[src/rtl/ddr_wr_pkg.sv]
// Shared types and size helpers for the DDR burst writer.
package ddr_wr_pkg;

  typedef enum logic [1:0] {
    IDLE,
    AW,
    W,
    B
  } state_e;

  // Bytes carried by one AXI data beat.
  function automatic int axi_bytes(input int data_w);
    return data_w / 8;
  endfunction

  // Bytes covered by one full-length burst.
  function automatic int burst_bytes(input int data_w, input int burst_len);
    return burst_len * (data_w / 8);
  endfunction

endpackage

[src/rtl/ddr_burst_writer.sv]
// Drains the prefetch FIFO into DDR as AXI4 INCR write bursts, one video frame at a time.
// Frame position (address, words remaining) advances burst by burst; frame_start may re-arm at any time.
module ddr_burst_writer
  import ddr_wr_pkg::*;
#(
  parameter int                ADDR_W      = 28,
  parameter int                DATA_W      = 256,
  parameter int                BURST_LEN   = 16,
  parameter logic [ADDR_W-1:0] BASE_ADDR   = '0,
  parameter int                FRAME_WORDS = 8100
) (
  input  logic                  clk,
  input  logic                  rst,
  input  logic                  frame_start,
  output logic                  fifo_rd_en,
  input  logic                  fifo_rd_vld,
  input  logic [DATA_W-1:0]     fifo_rd_data,
  output logic [ADDR_W-1:0]     awaddr,
  output logic [7:0]            awlen,
  output logic                  awvalid,
  input  logic                  awready,
  output logic [DATA_W-1:0]     wdata,
  output logic [DATA_W/8-1:0]   wstrb,
  output logic                  wlast,
  output logic                  wvalid,
  input  logic                  wready,
  input  logic                  bvalid,
  output logic                  bready,
  output logic                  busy,
  output logic                  frame_done
);

  localparam int                AXI_BYTES   = axi_bytes(DATA_W);
  localparam int                BURST_BYTES = burst_bytes(DATA_W, BURST_LEN);
  localparam int                REM_W       = $clog2(FRAME_WORDS + 1);
  localparam logic [REM_W-1:0]  FRAME_REM   = REM_W'(FRAME_WORDS);
  localparam logic [31:0]       BURST_LEN_U = 32'(BURST_LEN);
  localparam logic [31:0]       AXI_BYTES_U = 32'(AXI_BYTES);

  // Every burst starts on a BURST_BYTES multiple, so alignment plus a 4 KB-dividing span keeps bursts inside a page.
  if ((BASE_ADDR % ADDR_W'(BURST_BYTES)) != '0) begin : g_base_align
    $error("BASE_ADDR must be aligned to BURST_LEN*DATA_W/8");
  end
  if ((BURST_BYTES > 4096) || ((4096 % BURST_BYTES) != 0)) begin : g_page_span
    $error("BURST_LEN*DATA_W/8 must divide 4096");
  end

  state_e              state_q, state_d;
  logic                armed_q, armed_d;
  logic                restart_pend_q, restart_pend_d;
  logic [ADDR_W-1:0]   addr_q, addr_d;
  logic [REM_W-1:0]    remaining_q, remaining_d;
  logic [7:0]          len_q, len_d;
  logic [7:0]          beat_q, beat_d;
  logic                frame_done_q, frame_done_d;
  logic [31:0]         burst_words;
  logic                restart;

  // NOTE: every signal written here gets a default first, so no path can leave one unassigned and infer a latch.
  always_comb begin
    state_d        = state_q;
    armed_d        = armed_q;
    restart_pend_d = restart_pend_q;
    addr_d         = addr_q;
    remaining_d    = remaining_q;
    len_d          = len_q;
    beat_d         = beat_q;
    frame_done_d   = 1'b0;
    burst_words    = '0;
    restart        = restart_pend_q | frame_start;
    awvalid        = 1'b0;
    wvalid         = 1'b0;
    wlast          = 1'b0;
    bready         = 1'b0;
    fifo_rd_en     = 1'b0;

    if (frame_start && (state_q != IDLE)) restart_pend_d = 1'b1;

    unique case (state_q)
      IDLE: begin
        if (frame_start) begin
          armed_d     = 1'b1;
          addr_d      = BASE_ADDR;
          remaining_d = FRAME_REM;
        end
        if (armed_q && fifo_rd_vld) begin
          burst_words = (32'(remaining_d) < BURST_LEN_U) ? 32'(remaining_d) : BURST_LEN_U;
          len_d       = 8'(burst_words - 32'd1);
          beat_d      = '0;
          state_d     = AW;
        end
      end
      AW: begin
        awvalid = 1'b1;
        if (awready) begin
          addr_d  = addr_q + ADDR_W'((32'(len_q) + 32'd1) * AXI_BYTES_U);
          state_d = W;
        end
      end
      W: begin
        wvalid     = fifo_rd_vld;
        wlast      = (beat_q == len_q);
        fifo_rd_en = fifo_rd_vld & wready;
        if (fifo_rd_en) begin
          if (wlast) begin
            remaining_d = remaining_q - REM_W'(32'(len_q) + 32'd1);
            beat_d      = '0;
            state_d     = B;
          end else begin
            beat_d = beat_q + 8'd1;
          end
        end
      end
      B: begin
        bready = 1'b1;
        if (bvalid) begin
          // A restart arriving alongside the last response wins: the old frame is abandoned silently.
          if (restart) begin
            addr_d         = BASE_ADDR;
            remaining_d    = FRAME_REM;
            armed_d        = 1'b1;
            restart_pend_d = 1'b0;
          end else if (remaining_q == '0) begin
            frame_done_d = 1'b1;
            armed_d      = 1'b0;
          end
          state_d = IDLE;
        end
      end
      default: state_d = IDLE;
    endcase
  end

  // NOTE: sequential state uses non-blocking assignments so every flop samples pre-edge values.
  always_ff @(posedge clk) begin
    if (rst) begin
      state_q        <= IDLE;
      armed_q        <= 1'b0;
      restart_pend_q <= 1'b0;
      addr_q         <= BASE_ADDR;
      remaining_q    <= FRAME_REM;
      len_q          <= '0;
      beat_q         <= '0;
      frame_done_q   <= 1'b0;
    end else begin
      state_q        <= state_d;
      armed_q        <= armed_d;
      restart_pend_q <= restart_pend_d;
      addr_q         <= addr_d;
      remaining_q    <= remaining_d;
      len_q          <= len_d;
      beat_q         <= beat_d;
      frame_done_q   <= frame_done_d;
    end
  end

  assign awaddr     = addr_q;
  assign awlen      = len_q;
  assign wdata      = fifo_rd_data;
  assign wstrb      = '1;
  assign busy       = armed_q | (state_q != IDLE);
  assign frame_done = frame_done_q;

endmodule

[config.mk]
export PLATFORM = asap7
export DESIGN_NAME = ddr_burst_writer
export DESIGN_NICKNAME = d
export VERILOG_FILES = /design/src/rtl/ddr_wr_pkg.sv /design/src/rtl/ddr_burst_writer.sv
export SDC_FILE = /design/constraint.sdc
export NUM_CORES = 1
export LEC_CHECK = 0
export ABC_CLOCK_PERIOD_IN_PS = 620
export BUFFER_PORTS_ARGS = -buffer_cell BUFx2_ASAP7_75t_R
export CAP_MARGIN = 20
export CORE_AREA = 1.2 1.2 19 19.2
export CORNER = WC
export CTS_CLUSTER_SIZE = 30
export DETAILED_ROUTE_END_ITERATION = 7
export DIE_AREA = 0 0 20.2 20.4
export PLACE_DENSITY = 0.61
export SETUP_SLACK_MARGIN = 15.0
export SYNTH_ARGS = -nofsm -noshare
export SYNTH_HDL_FRONTEND = slang
export SYNTH_SLANG_ARGS = --single-unit
[constraint.sdc]
# times in ps, capacitances in fF
create_clock -name clk -period 620 [get_ports clk]
set_input_delay 124 -clock clk [delete_from_list [all_inputs] [get_ports clk]]
set_output_delay 124 -clock clk [all_outputs]
set_load 10 [all_outputs]
==> results.sh, run 1 <==
export IMPL_rows=66
export IMPL_hold_viol=0
export IMPL_crit_top_cell="FAx1"
export IMPL_slowest_delay_ps=102
export IMPL_crit_chain="XNOR2x2, FAx1, FAx1, AND2x2, AO221x2, AO221x1, OA211x2, OR4x1, AO21x1"
export IMPL_vias=5055
export IMPL_grt_setup_unrepaired="yes"
export IMPL_synth_top_cell_by_area="BUFx2"
export IMPL_placed_area_um2=65.07
export IMPL_p_per_area_mw_per_mm2=2994
export IMPL_cp_start_kind="flip-flop"
export IMPL_wl_m3_um=573
export IMPL_hpwl_um=1366
export IMPL_clk_path_buf_depth=2
export IMPL_grt_pass1_wl_um=2451
export IMPL_grt_max_degree=18
export IMPL_cts_buffers=5
export IMPL_gp_congestion=0.5545
export IMPL_wl_m4_um=263
export IMPL_skew_ps=6.996
export IMPL_vdd_ir_drop_max_v=0.0008215
export IMPL_drive_above_1_share_pct=35.48
export IMPL_start_util_pct=25.01
export IMPL_post_route_util_pct=21.16
export IMPL_synth_main_ff_cell="DFFHQNx1"
export IMPL_clk_latency_ps=89
export IMPL_final_setup_viol_count=0
export IMPL_antenna_left=0
export IMPL_cts_hold_buffers=0
export IMPL_grt_pass1_vias=4523
export IMPL_drt_wl_total_um=1722
export IMPL_max_freq_mhz=1660
export IMPL_p_total_uw=200.0
export IMPL_final_common_cell="BUFx2"
export IMPL_async_reset_ff_share_pct=0
export IMPL_die_width_um=20.20
export IMPL_crit_path_end_kind="flip-flop"
export IMPL_drc_errors=0
export IMPL_io_buffers=44
export IMPL_hold_class="primary input to flip-flop"
export IMPL_design_core_area_um2=315.6
export IMPL_die_area_um2=412.1
export IMPL_dieHeight_um=20.40
export IMPL_postSynthAreaPerCell_um2=0.1031
export IMPL_final_cell_mix="BUFx2, INVx1, DFFHQNx1"
export IMPL_synth_seq_area_share_pct=19.94
export IMPL_worst_pin_slew_ps=210.9
export IMPL_syn_area_um2=78.95
export IMPL_outcome="finished, final reports clean"
export IMPL_final_nets=824
export IMPL_wl_per_cell_um=2.496
export IMPL_synth_top_area_share_pct=28.62
export IMPL_clkTransAtPathRegs_ps=49
export IMPL_io_pins=594
export IMPL_fin_ws_ps=17.58
export IMPL_yosysUniqueCellTypes=48
export IMPL_cp_arrival_ps=691
export IMPL_yosys_area_share_adder_pct=1.200
export IMPL_drt_initial_drc_count=137
export IMPL_min_period_ps=602.4
export IMPL_viasPerCell=7.326
export IMPL_diodes=0
export IMPL_synth_area_leaders="BUFx2, DFFHQNx1, XNOR2x2, AND2x2, NAND2x1"
export IMPL_cts_root_buffer="BUFx4"
export IMPL_cp_required_ps=709
export IMPL_pre_cts_slack_ps=7.106
export IMPL_max_slew_margin_pct=34.09
export IMPL_synth_comb_area_leader="buffers and inverters"
export IMPL_groute_usage_overall_pct=4.669
export IMPL_syn_to_final_growth_pct=-15.40
export IMPL_overflow=0
export IMPL_synth_compound_area_share_pct=17.95
export IMPL_synth_seq_cells=54
export IMPL_period_share_pct=97.17
export IMPL_synth_simple_area_share_pct=21.02
export IMPL_htreeDepth=2
export IMPL_cp_max_fo=5
export IMPL_fin_area_um2=66.79
export IMPL_crit_family="compound AO/OA/AOI/OAI gates"
export IMPL_cts_tree="built"
export IMPL_postSynthCellCount=766
export IMPL_crit_type="flip-flop to flip-flop"
export IMPL_synthXorXnorAreaFrac_pct=5.946
export IMPL_firstDrtPassIters=4
export IMPL_clock_sinks=54
export IMPL_path_buf_inv=0
export IMPL_slowest_stage="DFFHQNx1"
export IMPL_p_leak_uw=0.8630
export IMPL_maxCapViolCount=0
export IMPL_slew_viol_final=0
export IMPL_yosysWarnings=1
export IMPL_wl_m2_um=658
==> through the flow <==
stage	hold WS (ps)	setup TNS [ps]	std cells
5_1_grt	77.28	-0.5722	690
3_5_place_dp	104.0	0	674
4_1_cts	76.27	0	687
2_1_floorplan	98.89	-22.45	801
3_3_place_gp	103.5	0	674
6_report	74.97	0	690
==> layout make-up <==
class | instances | area (µm²)
Multi-Input combinational cell | 329 | 36.61
Timing Repair Buffer | 72 | 5.497
Clock inverter | 2 | 0.1895
Inverter | 58 | 2.566
Tap cell | 132 | 3.849
Clock buffer | 6 | 0.7144
Fill cell | 1339 | 248.8
Sequential cell | 54 | 15.75
Tie cell | 37 | 1.618
==> metal layers <==
| layer | up-vias | global-route usage [%] | share of wire, % |
|---|---|---|---|
| M2 | 2429 | 10.79 | 38 |
| M5 | 176 | 1.604 | 8.8 |
| M1 | 1740 | - | - |
| M4 | 338 | 2.842 | 15 |
| M3 | 372 | 6.606 | 33 |
| M6 | 0 | 2.561 | 4.4 |
| M7 | - | 0 | 0 |
==> cells by family after synthesis <==
kind of cell / after synthesis
XOR/XNOR: 29
adder cells (fa/ha/maj): 5
other: 2
buffers and inverters: 382
flip-flops: 54
AND/OR/NAND/NOR: 179
AO/OA/AOI/OAI: 115
==> state kept, by name, summed over array words and instances (netlist names) <==
signal,flops
armed_q,1
awaddr,23
awlen,5
beat_q,8
frame_done,1
remaining_q,13
restart_pend_q,1
state_q,2
==> report_power, final <==
group | leakage, µW | internal, µW | total [µW] | switching [µW]
Combinational | 0.704 | 20.6 | 66.4 | 45.1
Clock | 0.0157 | 18.4 | 46.7 | 28.2
Sequential | 0.144 | 84.1 | 86.9 | 2.75
Total | 0.863 | 123 | 200 | 76.0
==> worst paths after layout <==
kind                       start              to  slack, ps  depth (start not counted)
setup / recovery        awlen[1]  remaining_q[9]         18                          9
hold / removal               rst      state_q[1]         75                          2
setup reg to reg        awlen[1]  remaining_q[9]         18                          9
hold reg to reg   restart_pend_q  restart_pend_q        104                          2
==> cell usage after synthesis (all sizes together), types with 2 or more instances <==
cell and number:
BUF 324, INV 58, DFFHQN 54, AND2 34, AND3 34, NAND2 33
AO21 29, XNOR2 26, OR3 24, OAI21 16, AOI21 15, NOR2 15
OA211 12, OR2 11, OR4 11, OA21 10, AND4 6, AO221 6
AO31 5, AOI211 5, OAI22 5, OR5 5, AOI22 4, FA 4
NOR3 3, XOR2 3, AND5 2, OA31 2
==> what timing repair did <==
action                                  in CTS  in global routing
setup buffers                                5                  2
hold endpoints to repair                     0                  0
cloned                                       0                  1
endpoints found under the setup margin      11                 15
pin swaps                                    6                  4
resized for setup                            2                  5
Note: power is estimated with default switching activity, not from simulation.
==> run 2: changes to the inputs <==
--- a/config.mk
+++ b/config.mk
@@ -14,6 +14,7 @@
 export DETAILED_ROUTE_END_ITERATION = 7
 export DIE_AREA = 0 0 20.2 20.4
 export PLACE_DENSITY = 0.61
+export RECOVER_POWER = 100
 export SETUP_SLACK_MARGIN = 15.0
 export SYNTH_ARGS = -nofsm -noshare
 export SYNTH_HDL_FRONTEND = slang
==> results.sh, run 2 (synthesis results as in run 1) <==
export IMPL_outcome="finished, final reports clean"
export IMPL_overflow=0
export IMPL_cp_start_kind="flip-flop"
export IMPL_htreeDepth=2
export IMPL_min_period_ps=603.5
export IMPL_slew_viol_final=0
export IMPL_r2r_end="remaining_q[12]"
export IMPL_wl_per_cell_um=2.496
export IMPL_r2r_start="awlen[0]"
export IMPL_largest_reg_flops=23
export IMPL_antenna_left=0
export IMPL_period_share_pct=97.34
export IMPL_grt_max_degree=18
export IMPL_post_route_util_pct=21.15
export IMPL_crit_type="flip-flop to flip-flop"
export IMPL_vias=5055
export IMPL_fin_ws_ps=16.47
export IMPL_cts_hold_buffers=0
export IMPL_pre_cts_slack_ps=7.106
export IMPL_vdd_ir_drop_max_v=0.0008214
export IMPL_cp_required_ps=707
export IMPL_hold_class="primary input to flip-flop"
export IMPL_max_freq_mhz=1657
export IMPL_clk_latency_ps=89
export IMPL_grt_setup_unrepaired="yes"
export IMPL_crit_path_end_kind="flip-flop"
export IMPL_slowest_delay_ps=103
export IMPL_io_pins=594
export IMPL_start_util_pct=25.01
export IMPL_cts_root_buffer="BUFx4"
export IMPL_clock_sinks=54
export IMPL_min_from="rst"
export IMPL_io_buffers=44
export IMPL_firstDrtPassIters=4
export IMPL_viasPerCell=7.326
export IMPL_path_buf_inv=3
export IMPL_grt_pass1_vias=4523
export IMPL_gp_congestion=0.5545
export IMPL_rows=66
export IMPL_r2r_setup_slack_ps=16
export IMPL_p_per_area_mw_per_mm2=2993
export IMPL_cp_arrival_ps=690
export IMPL_hold_end="state_q[1]"
export IMPL_wl_m3_um=573
export IMPL_hold_viol=0
export IMPL_max_slew_margin_pct=34.09
export IMPL_syn_to_final_growth_pct=-15.44
export IMPL_drc_errors=0
export IMPL_diodes=0
export IMPL_final_setup_tns_ps=0
export IMPL_maxCapViolCount=0
export IMPL_cts_buffers=5
export IMPL_dieHeight_um=20.40
export IMPL_wl_m2_um=658
export IMPL_final_setup_viol_count=0
export IMPL_drive_above_1_share_pct=35.13
export IMPL_final_cell_mix="BUFx2, INVx1, DFFHQNx1"
export IMPL_hold_path_depth=2
export IMPL_skew_ps=6.996
export IMPL_p_leak_uw=0.8620
export IMPL_crit_top_cell="BUFx2"
export IMPL_crit_family="simple AND/OR/NAND/NOR gates"
export IMPL_cp_max_fo=9
export IMPL_clkTransAtPathRegs_ps=49
export IMPL_grt_pass1_wl_um=2451
export IMPL_worst_pin_slew_ps=210.9
export IMPL_groute_usage_overall_pct=4.669
export IMPL_drt_wl_total_um=1722
export IMPL_die_width_um=20.20
export IMPL_final_nets=824
export IMPL_clk_path_buf_depth=2
export IMPL_design_core_area_um2=315.6
export IMPL_crit_chain="BUFx2, BUFx2, XNOR2x2, AND4x1, AO31x2, AND3x1, INVx1, OR5x1, OA211x2"
export IMPL_wl_m4_um=263
export IMPL_die_area_um2=412.1
export IMPL_slowest_stage="DFFHQNx1"
export IMPL_hpwl_um=1366
export IMPL_final_common_cell="BUFx2"
export IMPL_cts_tree="built"
export IMPL_worst_r2r_cell_count=9
export IMPL_drt_initial_drc_count=137
-- run 2: changes by cell type in the layout (fill, tap and decap cells not counted) --
cell,before,now
INVx2,2,1
AND3x1,28,29
AND3x2,6,5
INVx1,56,57
-- run 2: through the flow --
stage,hold slack (ps),cells,cell area [µm²],total power (µW)
2_1_floorplan,98.89,801,80.51,250.3
3_3_place_gp,103.5,674,65.07,155.6
3_5_place_dp,104.0,674,65.07,155.6
4_1_cts,76.27,687,66.38,199.5
5_1_grt,77.28,690,66.76,205.2
6_report,74.98,690,66.76,199.8
-- run 2: worst max-delay path by stage --
stage,startpoint,end,slack [ps],cells after the start
after floorplan,awlen[0],remaining_q[12],-19,11
after global placement,awlen[1],awaddr[27],12,8
after detailed placement,awlen[1],awaddr[27],7,8
after CTS,awlen[0],wlast,9,6
after global routing,awlen[1],remaining_q[9],-0.6,9
final,awlen[0],remaining_q[12],16,9
-- run 2: routing by layer --
layer  part of all wire, %  global-route usage [%]
M6                     4.4                   2.561
M2                      38                   10.79
M7                       0                       0
M4                      15                   2.842
M3                      33                   6.606
M5                     8.8                   1.604
-- run 2: where the power goes --
part	internal (µW)	switching (µW)	total [µW]	leakage, µW
Clock	18.4	28.2	46.7	0.0157
Sequential	84.1	2.70	86.9	0.144
Combinational	20.5	45.1	66.3	0.702
-- run 2: worst register-to-register path: stages, from the launching register on --
cell	delay (ps)
DFFHQNx1	103
BUFx2	44
BUFx2	39
XNOR2x2	46
AND4x1	60
AO31x2	41
AND3x1	85
INVx1	53
OR5x1	76
OA211x2	55
-- run 2: cell type report --
cell class,count,area (µm²)
fill,1338,248.9
multi-input combinational,329,36.60
sequential,54,15.75
timing repair buffer,72,5.497
tap,132,3.849
inverter,58,2.552
tie,37,1.618
clock buffer,6,0.7144
clock inverter,2,0.1895
-- run 2: repair_timing --
item | in CTS | in global routing
pin swaps | 6 | 4
resized for setup | 2 | 5
cloned | 0 | 1
endpoints found under the setup margin | 11 | 15
setup buffers | 5 | 2
==> run 3: changes to the inputs <==
--- a/config.mk
+++ b/config.mk
@@ -5,15 +5,16 @@
 export SDC_FILE = /design/constraint.sdc
 export NUM_CORES = 1
 export LEC_CHECK = 0
+export ABC_AREA = 1
 export ABC_CLOCK_PERIOD_IN_PS = 620
 export BUFFER_PORTS_ARGS = -buffer_cell BUFx2_ASAP7_75t_R
 export CAP_MARGIN = 20
-export CORE_AREA = 1.2 1.2 19 19.2
+export CORE_AREA = 1.2 1.2 19.3 19.5
 export CORNER = WC
 export CTS_CLUSTER_SIZE = 30
 export DETAILED_ROUTE_END_ITERATION = 7
-export DIE_AREA = 0 0 20.2 20.4
-export PLACE_DENSITY = 0.61
+export DIE_AREA = 0 0 20.5 20.7
+export PLACE_DENSITY = 0.6
 export RECOVER_POWER = 100
 export SETUP_SLACK_MARGIN = 15.0
 export SYNTH_ARGS = -nofsm -noshare
==> results.sh, run 3 <==
export IMPL_cts_hold_buffers=0
export IMPL_io_pins=594
export IMPL_synth_most_common_cell="BUFx2"
export IMPL_overflow=0
export IMPL_synth_seq_area_share_pct=19.29
export IMPL_drt_initial_drc_count=69
export IMPL_slew_viol_final=0
export IMPL_p_leak_uw=0.8711
export IMPL_dieHeight_um=20.70
export IMPL_r2r_start="awlen[3]"
export IMPL_hold_path_depth=2
export IMPL_cp_max_fo=4
export IMPL_design_core_area_um2=326.3
export IMPL_diodes=0
export IMPL_min_period_ps=589.7
export IMPL_final_nets=877
export IMPL_die_area_um2=424.4
export IMPL_maxCapViolCount=0
export IMPL_drt_wl_total_um=1679
export IMPL_hpwl_um=1369
export IMPL_crit_type="flip-flop to output pin"
export IMPL_synthTopCellsByCount="BUFx2, INVx1, DFFHQNx1"
export IMPL_hold_class="primary input to flip-flop"
export IMPL_async_reset_ff_share_pct=0
export IMPL_clk_latency_ps=92
export IMPL_fillCellCount=1447
export IMPL_outcome="finished, final reports clean"
export IMPL_yosysWarnings=1
export IMPL_skew_ps=9.813
export IMPL_fin_hold_ws_ps=58.54
export IMPL_io_buffers=44
export IMPL_regArea_um2=15.75
export IMPL_synth_area_leaders="BUFx2, DFFHQNx1, NAND2x1, XOR2x2, NOR2x1"
export IMPL_max_slew_margin_pct=47.99
export IMPL_cts_tree="built"
export IMPL_synth_seq_cells=54
export IMPL_r2r_end="awaddr[27]"
export IMPL_drc_errors=0
export IMPL_clock_sinks=54
export IMPL_cp_required_ps=496
export IMPL_die_width_um=20.50
export IMPL_viasPerCell=6.742
export IMPL_largest_reg_flops=23
export IMPL_multi_input_area_um2=39.22
export IMPL_antenna_left=0
export IMPL_syn_area_um2=81.62
export IMPL_start_util_pct=25.02
export IMPL_firstDrtPassIters=4
export IMPL_final_setup_viol_count=0
export IMPL_final_cells=745
export IMPL_cp_start_kind="flip-flop"
export IMPL_worst_pin_slew_ps=166.4
export IMPL_hold_viol=0
export IMPL_postSynthAreaPerCell_um2=0.1001
export IMPL_final_setup_tns_ps=0
export IMPL_grt_max_degree=18
export IMPL_final_cell_mix="INVx1, BUFx2, DFFHQNx1"
export IMPL_final_common_cell="INVx1"
export IMPL_crit_path_end_kind="output pin"
export IMPL_period_share_pct=95.11
export IMPL_synth_top_cell_by_area="BUFx2"
export IMPL_grt_pass1_vias=4576
export IMPL_r2r_setup_slack_ps=31
export IMPL_synth_top_area_share_pct=26.88
export IMPL_clkTransAtPathRegs_ps=49
export IMPL_cts_root_buffer="BUFx4"
export IMPL_gp_congestion=0.5350
export IMPL_clk_path_buf_depth=2
export IMPL_drive_above_1_share_pct=27.82
export IMPL_syn_to_final_growth_pct=-14.61
export IMPL_vdd_ir_drop_max_v=0.0007370
export IMPL_p_total_uw=204.7
export IMPL_max_freq_mhz=1696
export IMPL_htreeDepth=2
export IMPL_cp_arrival_ps=466
export IMPL_p_per_area_mw_per_mm2=2937
export IMPL_place_inst=734
export IMPL_worst_r2r_cell_count=11
export IMPL_yosysUniqueCellTypes=37
export IMPL_wl_per_cell_um=2.254
export IMPL_rows=67
export IMPL_synth_main_ff_cell="DFFHQNx1"
export IMPL_hold_end="frame_done"
export IMPL_cts_buffers=5
export IMPL_groute_usage_overall_pct=4.576
export IMPL_vias=5023
export IMPL_min_from="bvalid"
export IMPL_postSynthCellCount=815
export IMPL_grt_setup_unrepaired="yes"
export IMPL_grt_pass1_wl_um=2456
run 3: changes by cell type after synthesis, moves of 15 or more:
cell and change:
INVx1 +26, XOR2x2 +23, NAND2x1 +18, NOR2x1 +31, XNOR2x2 -22, OAI21x1 +15, AOI21x1 +15
run 3: stage by stage:
step                area, µm²  worst slack, ps  utilization (%)
floorplan               83.16            22.11                -
global placement        68.66            41.06            21.04
detailed placement      68.66            29.92            21.04
CTS                     69.63            25.34            21.34
global route            69.69            8.211            21.36
finish                  69.69            30.30            21.36
run 3: power breakdown:
part	total (µW)	internal [µW]	switching, µW
logic	70.8	22.9	47.2
clock network	44.7	16.0	28.6
registers	89.2	85.0	4.04
total	205	124	79.8
run 3: area by class of cell:
type / count / area share (%)
multi-input combinational: 363 / 56.28
sequential: 54 / 22.59
timing repair buffer: 59 / 6.213
inverter: 90 / 5.816
tap: 134 / 5.607
tie: 37 / 2.322
clock buffer: 7 / 1.004
clock inverter: 1 / 0.1674
run 3: how the worst max path moves through the flow:
stage	start	endpoint	slack [ps]	cells past startpoint
CTS	awlen[1]	awaddr[27]	25	11
global route	awlen[0]	remaining_q[6]	8	11
global placement	awlen[0]	awaddr[23]	41	11
finish	awlen[1]	wlast	30	7
detailed placement	awlen[0]	awaddr[27]	30	11
floorplan	awlen[3]	awaddr[16]	22	11
run 3: kinds of logic (layout without fill, tap and decap cells):
family	Yosys count	in the layout	share of synthesized area (%)
flip-flops	54	54	19.29
AND/OR/NAND/NOR	213	213	25.53
XOR/XNOR	27	27	5.305
buffers and inverters	396	157	32.55
other	2	37	0.1072
AO/OA/AOI/OAI	117	117	15.90
adder cells (fa/ha/maj)	6	6	1.322
run 3: repair_timing:
action                     4_1_cts  5_1_grt
pin swaps                        0        0
setup endpoints to repair        1        5
gates resized for setup          0        3
setup buffers                    2        1
run 3: worst max-delay path, cell delays in order (launching register included):
cell	delay, ps
DFFHQNx1	115
BUFx2	51
XOR2x2	51
NOR2x1	18
NAND2x1	21
NOR2x1	28
AND2x2	36
BUFx2	53
run 3: per-layer routing:
layer	part of all wire (%)	global-route usage, %	vias up	wire length [µm]
M1	-	-	1800	-
M2	36	9.615	2432	605
M3	37	7.336	248	624
M4	15	2.826	401	245
M5	8.5	1.683	138	142
M6	3.7	2.295	4	62
M7	0	0	-	0
